--- src/rtl/iir_inverse.sv ---
// Streaming inverse of the (1+z^-1)/(1-z^-1) IIR: rebuilds x from y with valid/ready and a 2-deep output FIFO.
// Optional IIR_INV_MONITOR_EN adds mon_err_cnt, counting popped samples that differ from a free-running counter.
`timescale 1ns/1ps
module iir_inverse #(
  parameter int W           = 8,
  parameter int PRIME_CHECK = 1
) (
  input  logic         clk,
  input  logic         reset,
  input  logic [W-1:0] in_data,
  input  logic         in_valid,
  output logic         in_ready,
  input  logic         resync,
  output logic [W-1:0] out_data,
  output logic         out_valid,
  input  logic         out_ready,
  output logic         prime_err,
  output logic [15:0]  sample_cnt
`ifdef IIR_INV_MONITOR_EN
  ,
  output logic [15:0]  mon_err_cnt
`endif
);

  typedef enum logic {PRIME, RUN} state_e;

  state_e              state_q, state_d;
  logic [W-1:0]        s_q, s_d;
  logic [1:0][W-1:0]   buf_q, buf_d;
  logic                wr_ptr_q, wr_ptr_d;
  logic                rd_ptr_q, rd_ptr_d;
  logic [1:0]          cnt_q, cnt_d;
  logic                prime_err_q, prime_err_d;
  logic [15:0]         sample_cnt_q, sample_cnt_d;

  logic                accept, push, pop;
  logic [W-1:0]        s_x2, x;

  assign in_ready   = reset & (cnt_q != 2'd2);
  assign out_valid  = (cnt_q != 2'd0);
  assign out_data   = out_valid ? buf_q[rd_ptr_q] : '0;
  assign prime_err  = prime_err_q;
  assign sample_cnt = sample_cnt_q;

  assign accept = in_valid & in_ready;
  assign push   = accept & (state_q == RUN);
  assign pop    = out_valid & out_ready;
  assign s_x2   = s_q << 1;
  assign x      = in_data - s_x2;

  always_comb begin
    state_d      = state_q;
    s_d          = s_q;
    buf_d        = buf_q;
    wr_ptr_d     = wr_ptr_q;
    rd_ptr_d     = rd_ptr_q;
    cnt_d        = cnt_q;
    prime_err_d  = prime_err_q;
    sample_cnt_d = sample_cnt_q;
    if (resync) begin
      // resync wins over accept and pop in the same cycle; prime_err survives
      state_d      = PRIME;
      s_d          = '0;
      wr_ptr_d     = 1'b0;
      rd_ptr_d     = 1'b0;
      cnt_d        = 2'd0;
      sample_cnt_d = 16'd0;
    end else begin
      if (accept && state_q == PRIME) begin
        state_d = RUN;
        if (PRIME_CHECK != 0 && in_data != '0) prime_err_d = 1'b1;
      end
      if (push) begin
        buf_d[wr_ptr_q] = x;
        wr_ptr_d        = ~wr_ptr_q;
        s_d             = s_q + x;
      end
      if (pop) begin
        rd_ptr_d     = ~rd_ptr_q;
        sample_cnt_d = sample_cnt_q + 16'd1;
      end
      cnt_d = cnt_q + {1'b0, push} - {1'b0, pop};
    end
  end

  always_ff @(posedge clk or negedge reset) begin
    if (!reset) begin
      state_q      <= PRIME;
      s_q          <= '0;
      buf_q        <= '0;
      wr_ptr_q     <= 1'b0;
      rd_ptr_q     <= 1'b0;
      cnt_q        <= 2'd0;
      prime_err_q  <= 1'b0;
      sample_cnt_q <= 16'd0;
    end else begin
      state_q      <= state_d;
      s_q          <= s_d;
      buf_q        <= buf_d;
      wr_ptr_q     <= wr_ptr_d;
      rd_ptr_q     <= rd_ptr_d;
      cnt_q        <= cnt_d;
      prime_err_q  <= prime_err_d;
      sample_cnt_q <= sample_cnt_d;
    end
  end

`ifdef IIR_INV_MONITOR_EN
  logic [W-1:0] mon_exp_q, mon_exp_d;
  logic [15:0]  mon_err_q, mon_err_d;

  assign mon_err_cnt = mon_err_q;

  always_comb begin
    mon_exp_d = mon_exp_q;
    mon_err_d = mon_err_q;
    if (resync) begin
      mon_exp_d = '0;
    end else if (pop) begin
      mon_exp_d = mon_exp_q + W'(1);
      if (out_data != mon_exp_q && mon_err_q != 16'hFFFF) mon_err_d = mon_err_q + 16'd1;
    end
  end

  always_ff @(posedge clk or negedge reset) begin
    if (!reset) begin
      mon_exp_q <= '0;
      mon_err_q <= 16'd0;
    end else begin
      mon_exp_q <= mon_exp_d;
      mon_err_q <= mon_err_d;
    end
  end
`endif

endmodule

--- config.mk ---
export PLATFORM = ihp-sg13g2
export DESIGN_NAME = iir_inverse
export DESIGN_NICKNAME = d
export VERILOG_FILES = /design/src/rtl/iir_inverse.sv
export SDC_FILE = /design/constraint.sdc
export NUM_CORES = 1
export LEC_CHECK = 0
export BUFFER_PORTS_ARGS = -buffer_cell sg13g2_buf_1
export CAP_MARGIN = 20
export CORE_MARGIN = 22
export CORE_UTILIZATION = 40
export CTS_BUF_LIST = sg13g2_buf_2 sg13g2_buf_4 sg13g2_buf_8
export DETAILED_ROUTE_END_ITERATION = 6
export SETUP_SLACK_MARGIN = 0.5
export SYNTH_ARGS = -nofsm -noshare
export SYNTH_HDL_FRONTEND = slang
export SYNTH_SLANG_ARGS = --single-unit
export TNS_END_PERCENT = 20
--- constraint.sdc ---
create_clock -name clk -period 5 [get_ports clk]
set_input_delay 1 -clock clk [delete_from_list [all_inputs] [get_ports clk]]
set_output_delay 1 -clock clk [all_outputs]
set_load 0.02 [all_outputs]
# Word level (Yosys, flattened, before mapping)

Cells that the tools add are included.

Input bits: 13
Register bits after elaboration: 46
Output and inout bits: 27

Multiplexer cells: 17
Eq/ne operators: 1
Reductions and logical operators: 9
$add $sub $neg: 5
Bitwise gates (word level): 8
Order comparisons: 3

Operator list:

| operator                                                   | count |
|---|---|
| two-way mux 8 bit                                          | 6 |
| two-way mux 16 bit                                         | 2 |
| adder 16 x 1 -> 16 bit, second input constant              | 1 |
| bitwise mux 16 bit                                         | 1 |
| adder 8 bit                                                | 1 |
| demux 8 bit (select 1 bit)                                 | 1 |
| nonzero test 2 bit                                         | 4 |
| nonzero test 8 bit                                         | 1 |
| subtractor 8 bit                                           | 1 |
| two-way mux 1 bit                                          | 6 |
| bitwise AND 1 bit                                          | 4 |
| less-than comparator 1 x 2 -> 1 bit, second input constant | 2 |
| NOT 1 bit                                                  | 4 |
| AND reduction 3 bit                                        | 1 |
| adder 2 x 1 -> 2 bit                                       | 1 |
| logical AND 1 bit                                          | 2 |
| two-way mux 2 bit                                          | 1 |
| inequality test 2 bit, second input constant               | 1 |
| AND reduction 2 bit                                        | 1 |
| subtractor 2 x 1 -> 2 bit                                  | 1 |
| >= comparator 1 bit, second input constant                 | 1 |

# Longest topological paths before layout

Gate-level depths: netlist of run 1.

Depth in word-level cells: 7
Gate-level depth with buffers: 10
Gate-level depth less buffers: 9

# Worst setup path after synthesis of run 1

OpenSTA, ideal clock, no wires.

Kind: in2reg
From: input in_data[2]
To: register s_q[6]
Stages on the path: 10
Slack: 2514 ps
Arrival time: 2365 ps
Data required time: 4878 ps
Cells stage by stage: buf_16 nor2b_2 o21ai_1 xnor2_1 nor4_2 o21ai_1 a221oi_1 mux2_1 mux2_1 mux2_1

Longest elaborated chain between the ends: 4

RTL lines:

| element                | line | source |
|---|---|---|
| start: declaration     | 10   | `input logic [W-1:0] in_data,` |
| subtractor 8 bit       | 49   | `assign x = in_data - s_x2;` |
| adder 8 bit            | 76   | `s_d = s_q + x;` |
| two-way mux 8 bit      | 73   | `if (push) begin` |
| two-way mux 8 bit      | 60   | `if (resync) begin` |
| end signal: assignment | 89   | `s_q <= '0;` |
| end signal: assignment | 98   | `s_q <= s_d;` |
| end: declaration       | 28   | `logic [W-1:0] s_q, s_d;` |

No other way between the ends. The select of a mux whose other input is x is not followed.
A chain may end at the register's enable or synchronous reset.

# Worst setup path after layout of run 1

Same ends and word-level chain as after synthesis.

==> run summary, run 1 <==
Worst VDD drop: 1170 uV
final worst path period share: 53.4%
Worst Path Required: 5120 ps
number of antenna violations at the first check in global routing: 0
aggregate routed wire length: 8020 um
Final setup viols: 0
first-pass GRT wire length: 13000 um
MaxCap Viol Count: 0
Register Area: 2200 um^2
CTS max path bufs: 2
endpoint class of the critical path: flip-flop
drt pass-1 iters: 4
syn_nets: 295
WHS Path Cells: 2
largest net degree at the start of global routing: 9
CP Max Fanout: 8
vias post-DR: 1992
cells along the critical path: buf_1 -> buf_1 -> nor2b_2 -> o21ai_1 -> xnor2_1 -> nor4_2 -> o21ai_1 -> a221oi_1 -> mux2_1 -> mux2_1 -> mux2_1
Reg-to-Reg End: s_q[6]$_DFFE_PN0P_
share of cells above drive strength 1: 3.80%
hold buffer count at CTS: 0
IO Pins: 40
multi-input logic area: 2260 um^2
fin crit period: 2670 ps
final setup TNS: 0 ps
Worst-Margin Slew: 332 ps
Metal3 WL post-DR: 3550 um
slowest stage cell, crit path: a221oi_1
Yosys top cell by area: dfrbpq_1
Nets: 354
clk_skew: 6.53 ps
FP Rows: 28
Num CTS Buffers: 9
Starting Density: 40.7%
status: finished clean
Post-Syn Instances: 282
register area share after synthesis: 47.6%
DRC: 0
GRT Util Overall: 4.98%
# port buffers: 39
R2R depth: 9
synthesized cell area: 4630 um^2
die area: 23000 um^2
worst min path class: reg2reg
DR WL/cell: 23.5 um
Reg2Reg Launch Point: s_q[0]$_DFFE_PN0P_
vias in the first global route: 2061
Metal4 WL: 267 um
Reg2Reg Setup Slack: 3020 ps
critical path class: in2reg
ranking of synthesized cells by area: dfrbpq_1 48%, nor2_1 7.1%, xnor2_1 6.9%
CP endpoint: s_q[6]$_DFFE_PN0P_
n_diodes: 0
pwr/cell area: 146 nW/um^2
antenna viol nets, final: 0
Die Span X: 152 um
H-tree depth: 3
critical path's most frequent cell: mux2_1
max-fanout violation count: 0
Via density: 5.82
syn avg cell area: 16.4 um^2
Starting DRT DRC Count: 110
CTS sink count: 45
pre-CTS setup slack: 2110 ps
placed instance count: 330
synth unique cells: 29
FF+latch count, synth: 45
CTS tree: built
Metal2 WL: 4200 um
final worst slack: 2330 ps
core area: 11400 um^2
# Taps: 0
Die Span Y: 152 um
Skew-Pair Late Insertion Delay: 240 ps
Top FF cell, synth: dfrbpq_1
highest metal used: Metal4
Fill cells: 695
CP startpoint kind: input port
Yosys Warn Count: 1
post-cts sizing count: 0
post-synth top area share: 47.6%
clk slew on worst S/H paths: 50 ps
routability cong.: 0.490
P&R area growth vs syn: 9.52%
critical path arrival: 2790 ps
CTS root buffer: buf_4
Leak Pwr: 412 nW
Max stage delay on crit path: 300 ps
Setup Fix Bufs, Post-CTS: 0
fin cells: 342
detailed placement HPWL: 6310 um
RSZ-0062 raised after global routing: no
CP Launch Point: in_data[2]
Remaining Overflow, GRT: 0
final hold vios: 0
final slew viol count: 0
headroom to the max-slew limit: 86.7%
fmax: 374 MHz
## worst max-delay path, delay by kind of cell
family,cells,cell delay [ps]
AND/OR/NAND/NOR,2,300
buffers and inverters,2,230
XOR/XNOR,1,170
AO/OA/AOI/OAI,3,570
multiplexers,3,520
## layer usage
layer   track usage, %  vias up
Metal5               0        -
Metal4               0        0
Metal3            7.61       39
Metal2            12.9      866
Metal1               -     1087
## layout make-up
| class | count | area share, % |
|---|---|---|
| Clock inverter | 3 | 0.322 |
| Sequential cell | 45 | 43.5 |
| Multi-Input combinational cell | 220 | 44.6 |
| Timing Repair Buffer | 57 | 8.15 |
| Clock buffer | 9 | 2.58 |
| Inverter | 8 | 0.858 |
## cells in the final DEF (no fill, tap or decap), drive strengths merged
| cell type | instances |
|---|---|
| dfrbpq | 45 |
| nor2 | 45 |
| buf | 66 |
| xor2 | 18 |
| xnor2 | 22 |
| nand2b | 15 |
| a22oi | 2 |
| or3 | 1 |
| nand4 | 1 |
| nand3b | 1 |
| and3 | 2 |
| inv | 11 |
| or2 | 2 |
| a221oi | 1 |
| nand3 | 9 |
| a21oi | 22 |
| nor2b | 9 |
| and2 | 6 |
| nor4 | 5 |
| nand2 | 25 |
| o21ai | 14 |
| nor3 | 5 |
| mux2 | 12 |
| a21o | 3 |
## power breakdown
part	switching, W	internal [W]
Clock	0.0000796	0.0000679
Combinational	0.0000371	0.0000296
Sequential	0.0000101	0.000517
Total	0.000127	0.000615
## worst min-delay path by stage
stage | endpoint | slack [ps] | startpoint
6_report | buf_q[14]$_DFFE_PN0P_ | 290 | buf_q[14]$_DFFE_PN0P_
5_1_grt | buf_q[14]$_DFFE_PN0P_ | 310 | buf_q[14]$_DFFE_PN0P_
4_1_cts | buf_q[14]$_DFFE_PN0P_ | 290 | buf_q[14]$_DFFE_PN0P_
3_5_place_dp | buf_q[14]$_DFFE_PN0P_ | 280 | buf_q[14]$_DFFE_PN0P_
3_3_place_gp | buf_q[9]$_DFFE_PN0P_ | 270 | buf_q[9]$_DFFE_PN0P_
2_1_floorplan | buf_q[14]$_DFFE_PN0P_ | 260 | buf_q[14]$_DFFE_PN0P_
## sequential cells by signal (all words and copies together) (netlist names)
name,cells
prime_err,1
s_q,7
buf_q,16
wr_ptr_q,1
state_q,1
rd_ptr_q,1
cnt_q,2
sample_cnt,16
## stage by stage
step / total power (W) / cell area, um^2 / util, % / hold slack [ps]
after CTS: 0.000748 / 5070 / 44.6 / 290
after detailed placement: 0.000602 / 4930 / 43.3 / 276
after global placement: 0.000599 / 4930 / 43.3 / 273
after floorplan: 0.000579 / 4630 / - / 263
final: 0.000742 / 5070 / 44.6 / 288
after global routing: 0.000772 / 5070 / 44.6 / 306
## cell usage after synthesis, types with 8 or more instances
cell type   n
xnor2_1    22
nor2_1     45
nand3_1     9
nand2_1    25
mux2_1     12
dfrbpq_1   45
o21ai_1    14
inv_1       8
xor2_1     18
nand2b_1   15
a21oi_1    21
## cells by family (layout without fill, tap and decap cells)
family          Yosys count  in the layout  share of synthesized area (%)
flops                    45             45                           47.6
buf+inv                  17             77                           3.53
mux                      12             12                           4.70
simple gates            126            126                           22.9
xor+xnor                 40             40                           12.5
compound gates           42             42                           8.77
Power figures use the tool's default switching activity.
==> inputs of run 2 (changes only) <==
- clock period: 5 -> 2.5 ns (I/O delays scaled with it)
==> run 2 against run 1 <==
Against the previous run: first-iteration DRC count down 15%; register-to-register slack worse by 2400 ps; worst setup slack got worse by 1700 ps; largest cell class unchanged; largest power group unchanged; combinational power increased by 100%; core utilization is 0.37 points higher; flip-flop and latch count did not move; clock skew rose by 0.77 ps; via count barely moved; clock power is 98% higher.
==> run summary, run 2 (synthesis results as in run 1) <==
CTS max path bufs: 2 (unchanged)
pwr/cell area: 290 nW/um^2 (+98%)
Starting DRT DRC Count: 93 (-15%)
GRT Util Overall: 4.95% (-0.021 points)
aggregate routed wire length: 8000 um (-0.32%)
IO Pins: 40 (unchanged)
Reg-to-Reg End: s_q[6]$_DFFE_PN0P_
R2R depth: 9 (unchanged)
MaxCap Viol Count: 0 (unchanged)
Die Span X: 152 um (unchanged)
hold buffer count at CTS: 0 (unchanged)
WHS Path Cells: 2 (unchanged)
vias in the first global route: 2098 (+1.8%)
headroom to the max-slew limit: 85.0% (-1.7 points)
antenna viol nets, final: 0 (unchanged)
n_diodes: 0 (unchanged)
Leak Pwr: 407 nW (-1.4%)
number of antenna violations at the first check in global routing: 0 (unchanged)
CP Max Fanout: 7 (-1)
min-delay src: buf_q[9]$_DFFE_PN0P_
share of cells above drive strength 1: 4.91% (+1.1 points)
DRC: 0 (unchanged)
endpoint class of the critical path: flip-flop
final hold vios: 0 (unchanged)
CP startpoint kind: input port
commonest non-fill, non-tap cell in the layout: buf_1
Worst-Margin Slew: 376 ps (+43.7 ps)
Placed Area: 4940 um^2 (+0.18%)
CTS sink count: 45 (unchanged)
CTS root buffer: buf_4
FP Rows: 28 (unchanged)
RSZ-0062 raised after global routing: yes
core area: 11400 um^2 (unchanged)
fin crit period: 1890 ps
drt pass-1 iters: 4 (unchanged)
Reg2Reg Setup Slack: 650 ps (-2370 ps)
Skew-Pair Late Insertion Delay: 230 ps (about the same)
fmax: 530 MHz
Hold Path End: buf_q[9]$_DFFE_PN0P_
pre-CTS setup slack: 242 ps (-1870 ps)
Worst Path Required: 2620 ps (-2500 ps)
final setup TNS: 0 ps (unchanged)
CTS tree: built
Final setup viols: 0 (unchanged)
status: finished clean
DR WL/cell: 23.1 um (-1.5%)
first-pass GRT wire length: 13000 um (+0.16%)
largest net degree at the start of global routing: 9 (unchanged)
Remaining Overflow, GRT: 0 (unchanged)
# port buffers: 39 (unchanged)
most frequent cells in the layout: 58 x buf_1, 45 x nor2_1, 45 x dfrbpq_1
Reg2Reg Launch Point: s_q[0]$_DFFE_PN0P_
# Taps: 0 (unchanged)
final slew viol count: 0 (unchanged)
clk_skew: 7.30 ps (+0.768 ps)
die area: 23000 um^2 (unchanged)
Via density: 5.76 (-1.1%)
max-fanout violation count: 0 (unchanged)
Num CTS Buffers: 9 (unchanged)
Worst VDD drop: 2080 uV (+78%)
final worst path period share: 75.5%
post-route design area: 5110 um^2 (+0.82%)
worst min path class: reg2reg
routability cong.: 0.489 (-0.22%)
detailed placement HPWL: 6320 um (+0.23%)
Nets: 358 (+1.1%)
Starting Density: 40.7% (unchanged)
final worst slack: 612 ps (-1720 ps)
clk slew on worst S/H paths: 50 ps (about the same)
critical path class: in2reg
H-tree depth: 3 (unchanged)
vias post-DR: 1993 (+0.050%)
P&R area growth vs syn: 10.4%
critical path arrival: 2010 ps (-780 ps)
Die Span Y: 152 um (unchanged)
-- run 2: cell types whose count changed in the layout (fill, tap and decap cells not counted), sizes merged --
cell,previous run,this run
buf,66,70
-- run 2: stage by stage --
step	instances	power (W)	util (%)	hold slack, ps
6_report	346	0.00148	44.9	289
5_1_grt	346	0.00154	44.9	307
4_1_cts	343	0.00150	44.7	290
3_5_place_dp	331	0.00120	43.4	277
3_3_place_gp	331	0.00120	43.4	274
2_1_floorplan	282	0.00116	-	263
-- run 2: final cells by class --
class	count	area [um^2]
clock inverter	3	16.3
multi-input combinational	220	2270
fill	701	6270
clock buffer	9	131
inverter	8	43.5
sequential	45	2200
timing repair buffer	61	448
-- run 2: metal layers --
metal / GRT usage, % / wire length (um) / vias up
Metal1: - / - / 1097
Metal2: 13.1 / 4490 / 879
Metal3: 7.40 / 3440 / 17
Metal4: 0 / 59 / 0
Metal5: 0 / 0 / -
-- run 2: power by group --
part / internal [W] / switching (W)
Sequential: 0.00103 / 0.0000203
Clock: 0.000136 / 0.000157
Combinational: 0.0000609 / 0.0000750
-- run 2: worst max-delay path: stages --
cell      delay (ps)
buf_2            100
nor2b_2           60
o21ai_1          160
xnor2_1          150
nor4_2           180
o21ai_1          100
a221oi_1         230
mux2_1           210
mux2_1           140
mux2_1           150
-- run 2: worst max-delay path by stage --
| stage | start | end | slack, ps | cells after the start |
|---|---|---|---|---|
| 3_3_place_gp | in_data[1] | s_q[6]$_DFFE_PN0P_ | 300 | 10 |
| 5_1_grt | cnt_q[0]$_DFF_PN0_ | sample_cnt[15]$_DFFE_PN0P_ | 490 | 9 |
| 4_1_cts | in_data[1] | s_q[6]$_DFFE_PN0P_ | 500 | 10 |
| 2_1_floorplan | in_data[2] | s_q[6]$_DFFE_PN0P_ | 510 | 10 |
| 6_report | in_data[1] | s_q[6]$_DFFE_PN0P_ | 610 | 10 |
| 3_5_place_dp | in_data[1] | s_q[6]$_DFFE_PN0P_ | 240 | 10 |
-- run 2: timing repair --
action	4_1_cts	5_1_grt
endpoints found under the setup margin	1	3
gates resized for setup	0	3
setup buffers	0	3
pin swaps	1	2
==> inputs of run 3 (changes only) <==
- clock period: 2.5 -> 1.6 ns (I/O delays scaled with it)
==> run 3 against run 2 <==
Against the previous run: the run now ends with negative setup slack unresolved; sequential power rose by 56%; via count up 7.5%; sequential share of layout area is 5.7 points lower; largest cell class unchanged; highest routed layer unchanged.
==> run summary, run 3 (synthesis results as in run 1) <==
status: complete, but fails checks
failing checks: negative setup slack
die area: 23000 um^2 (unchanged)
share of cells above drive strength 1: 19.4% (+14 points)
CP Max Fanout: 5 (-2)
routability cong.: 0.492 (+0.70%)
Worst path depth: 9 (-1)
# Taps: 0 (unchanged)
Reg-to-Reg End: s_q[6]$_DFFE_PN0P_
Leak Pwr: 373 nW (-8.2%)
WHS Path Cells: 2 (unchanged)
headroom to the max-slew limit: 90.7% (+5.7 points)
Starting DRT DRC Count: 107 (+15%)
R2R depth: 9 (unchanged)
DR WL/cell: 21.8 um (-5.9%)
Min Hold Slack: 291 ps (+1.12 ps)
max-fanout violation count: 0 (unchanged)
final slew viol count: 0 (unchanged)
# port buffers: 39 (unchanged)
FP Rows: 28 (unchanged)
vias post-DR: 2142 (+7.5%)
pwr/cell area: 405 nW/um^2 (+39%)
endpoint class of the critical path: flip-flop
cell-internal power: 0.00198 W (+61%)
Via density: 5.40 (-6.3%)
Worst Path Required: 1720 ps (-900 ps)
fmax: 593 MHz
Worst-Margin Slew: 233 ps (-143 ps)
P_sw: 0.000423 W (+68%)
vias in the first global route: 2230 (+6.3%)
Remaining Overflow, GRT: 0 (unchanged)
most frequent cells in the layout: 88 x buf_1, 39 x nor2_1, 37 x dfrbpq_1
fin cells: 397 (+15%)
fin crit period: 1690 ps
detailed placement HPWL: 6510 um (+2.9%)
final hold vios: 0 (unchanged)
P&R area growth vs syn: 28.1%
Hold Path End: buf_q[13]$_DFFE_PN0P_
placed instance count: 367 (+11%)
Skew-Pair Late Insertion Delay: 230 ps (about the same)
critical path class: reg2reg
CTS sink count: 45 (unchanged)
DRC: 0 (unchanged)
Placed Area: 5250 um^2 (+6.3%)
final worst slack: -87.5 ps (-699 ps)
Clock power frac: 19.1% (-0.7 points)
cells along the critical path: nor2b_2 -> o21ai_1 -> xnor2_1 -> nor4_2 -> o21ai_1 -> a221oi_1 -> mux2_1 -> mux2_1 -> mux2_1
Metal3 Use GR: 7.38% (-0.015 points)
Comb pwr share: 12.1% (+2.9 points)
first-pass GRT wire length: 14000 um (+7.3%)
Max stage delay on crit path: 220 ps (about the same)
Reg2Reg Launch Point: s_q[1]$_DFFE_PN0P_
Nets: 409 (+14%)
slowest stage cell, crit path: dfrbpq_2
clk_skew: 6.04 ps (-1.26 ps)
drt pass-1 iters: 4 (unchanged)
CTS root buffer: buf_4
number of antenna violations at the first check in global routing: 0 (unchanged)
Num CTS Buffers: 9 (unchanged)
Final setup viols: 4 (+4)
CP startpoint kind: flip-flop
H-tree depth: 3 (unchanged)
critical path arrival: 1800 ps (-210 ps)
antenna viol nets, final: 0 (unchanged)
Buf/Inv on CP: 0 (-1)
CP delay by family, top: multiplexers
commonest non-fill, non-tap cell in the layout: buf_1
min-delay src: buf_q[13]$_DFFE_PN0P_
GRT Util Overall: 5.23% (+0.28 points)
pre-CTS setup slack: -283 ps (-525 ps)
Switching Share: 17.6% (+0.61 points)
CTS max path bufs: 2 (unchanged)
Starting Density: 40.7% (unchanged)
MaxCap Viol Count: 0 (unchanged)
aggregate routed wire length: 8640 um (+8.0%)
Metal2 layer usage reported by global route: 14.4% (+1.3 points)
critical path's most frequent cell: mux2_1
final worst path period share: 105%
core area: 11400 um^2 (unchanged)
grt Metal4 use: 0% (unchanged)
Worst VDD drop: 5690 uV (+170%)
worst min path class: reg2reg
IO Pins: 40 (unchanged)
Die Span X: 152 um (unchanged)
RSZ-0062 raised after global routing: yes
n_diodes: 0 (unchanged)
CTS tree: built
clk slew on worst S/H paths: 50 ps (about the same)
Die Span Y: 152 um (unchanged)
Reg2Reg Setup Slack: -90 ps (-740 ps)
GRT Max-Usage Layer: Metal2
post-route design area: 5930 um^2 (+16%)
largest net degree at the start of global routing: 9 (unchanged)
part of the power in registers: 68.8% (-2.3 points)
run 3: power groups by stage:
stage               clock network, W  logic (W)  registers, W
floorplan                          0   0.000150       0.00166
global placement                   0   0.000225       0.00167
detailed placement                 0   0.000231       0.00167
CTS                         0.000468   0.000259       0.00165
global route                0.000504   0.000322       0.00166
finish                      0.000459   0.000291       0.00165
run 3: worst max-delay path by stage:
stage                       start                 end
2_1_floorplan          in_data[2]  s_q[6]$_DFFE_PN0P_
3_3_place_gp           in_data[2]  s_q[6]$_DFFE_PN0P_
3_5_place_dp           in_data[2]  s_q[6]$_DFFE_PN0P_
4_1_cts        s_q[1]$_DFFE_PN0P_  s_q[6]$_DFFE_PN0P_
5_1_grt        s_q[1]$_DFFE_PN0P_  s_q[5]$_DFFE_PN0P_
6_report       s_q[1]$_DFFE_PN0P_  s_q[6]$_DFFE_PN0P_
run 3: area by class of cell:
cell class                 count  area [um^2]
clock buffer                   9          131
clock inverter                 3         16.3
fill                         657         5450
inverter                       8         49.0
multi-input combinational    220         2410
sequential                    45         2220
timing repair buffer         112         1110
run 3: worst reg2reg max path, stage delays in order (launching register included):
cell and delay [ps]:
dfrbpq_2 220, nor2b_2 140, o21ai_1 110, xnor2_1 150
nor4_2 180, o21ai_1 90, a221oi_1 190, mux2_1 210
mux2_1 140, mux2_1 150
run 3: routing by layer:
layer / part of all wire [%] / routed length [um]
Metal3: 38 / 3320
Metal5: 0 / 0
Metal4: 1.1 / 98
Metal2: 60 / 5220
run 3: stage by stage:
stage,total power (W),utilization [%],setup TNS (ps)
detailed placement,0.00190,46.1,-933
global route,0.00248,52.1,-775
floorplan,0.00181,-,-122
global placement,0.00189,46.1,-621
finish,0.00240,52.1,-228
CTS,0.00238,50.1,-21.6
run 3: what timing repair did:
action	CTS	global route
hold buffers	0	0
setup buffers	15	3
endpoints found under the setup margin	43	38
gates resized for setup	49	29
pin swaps	27	24
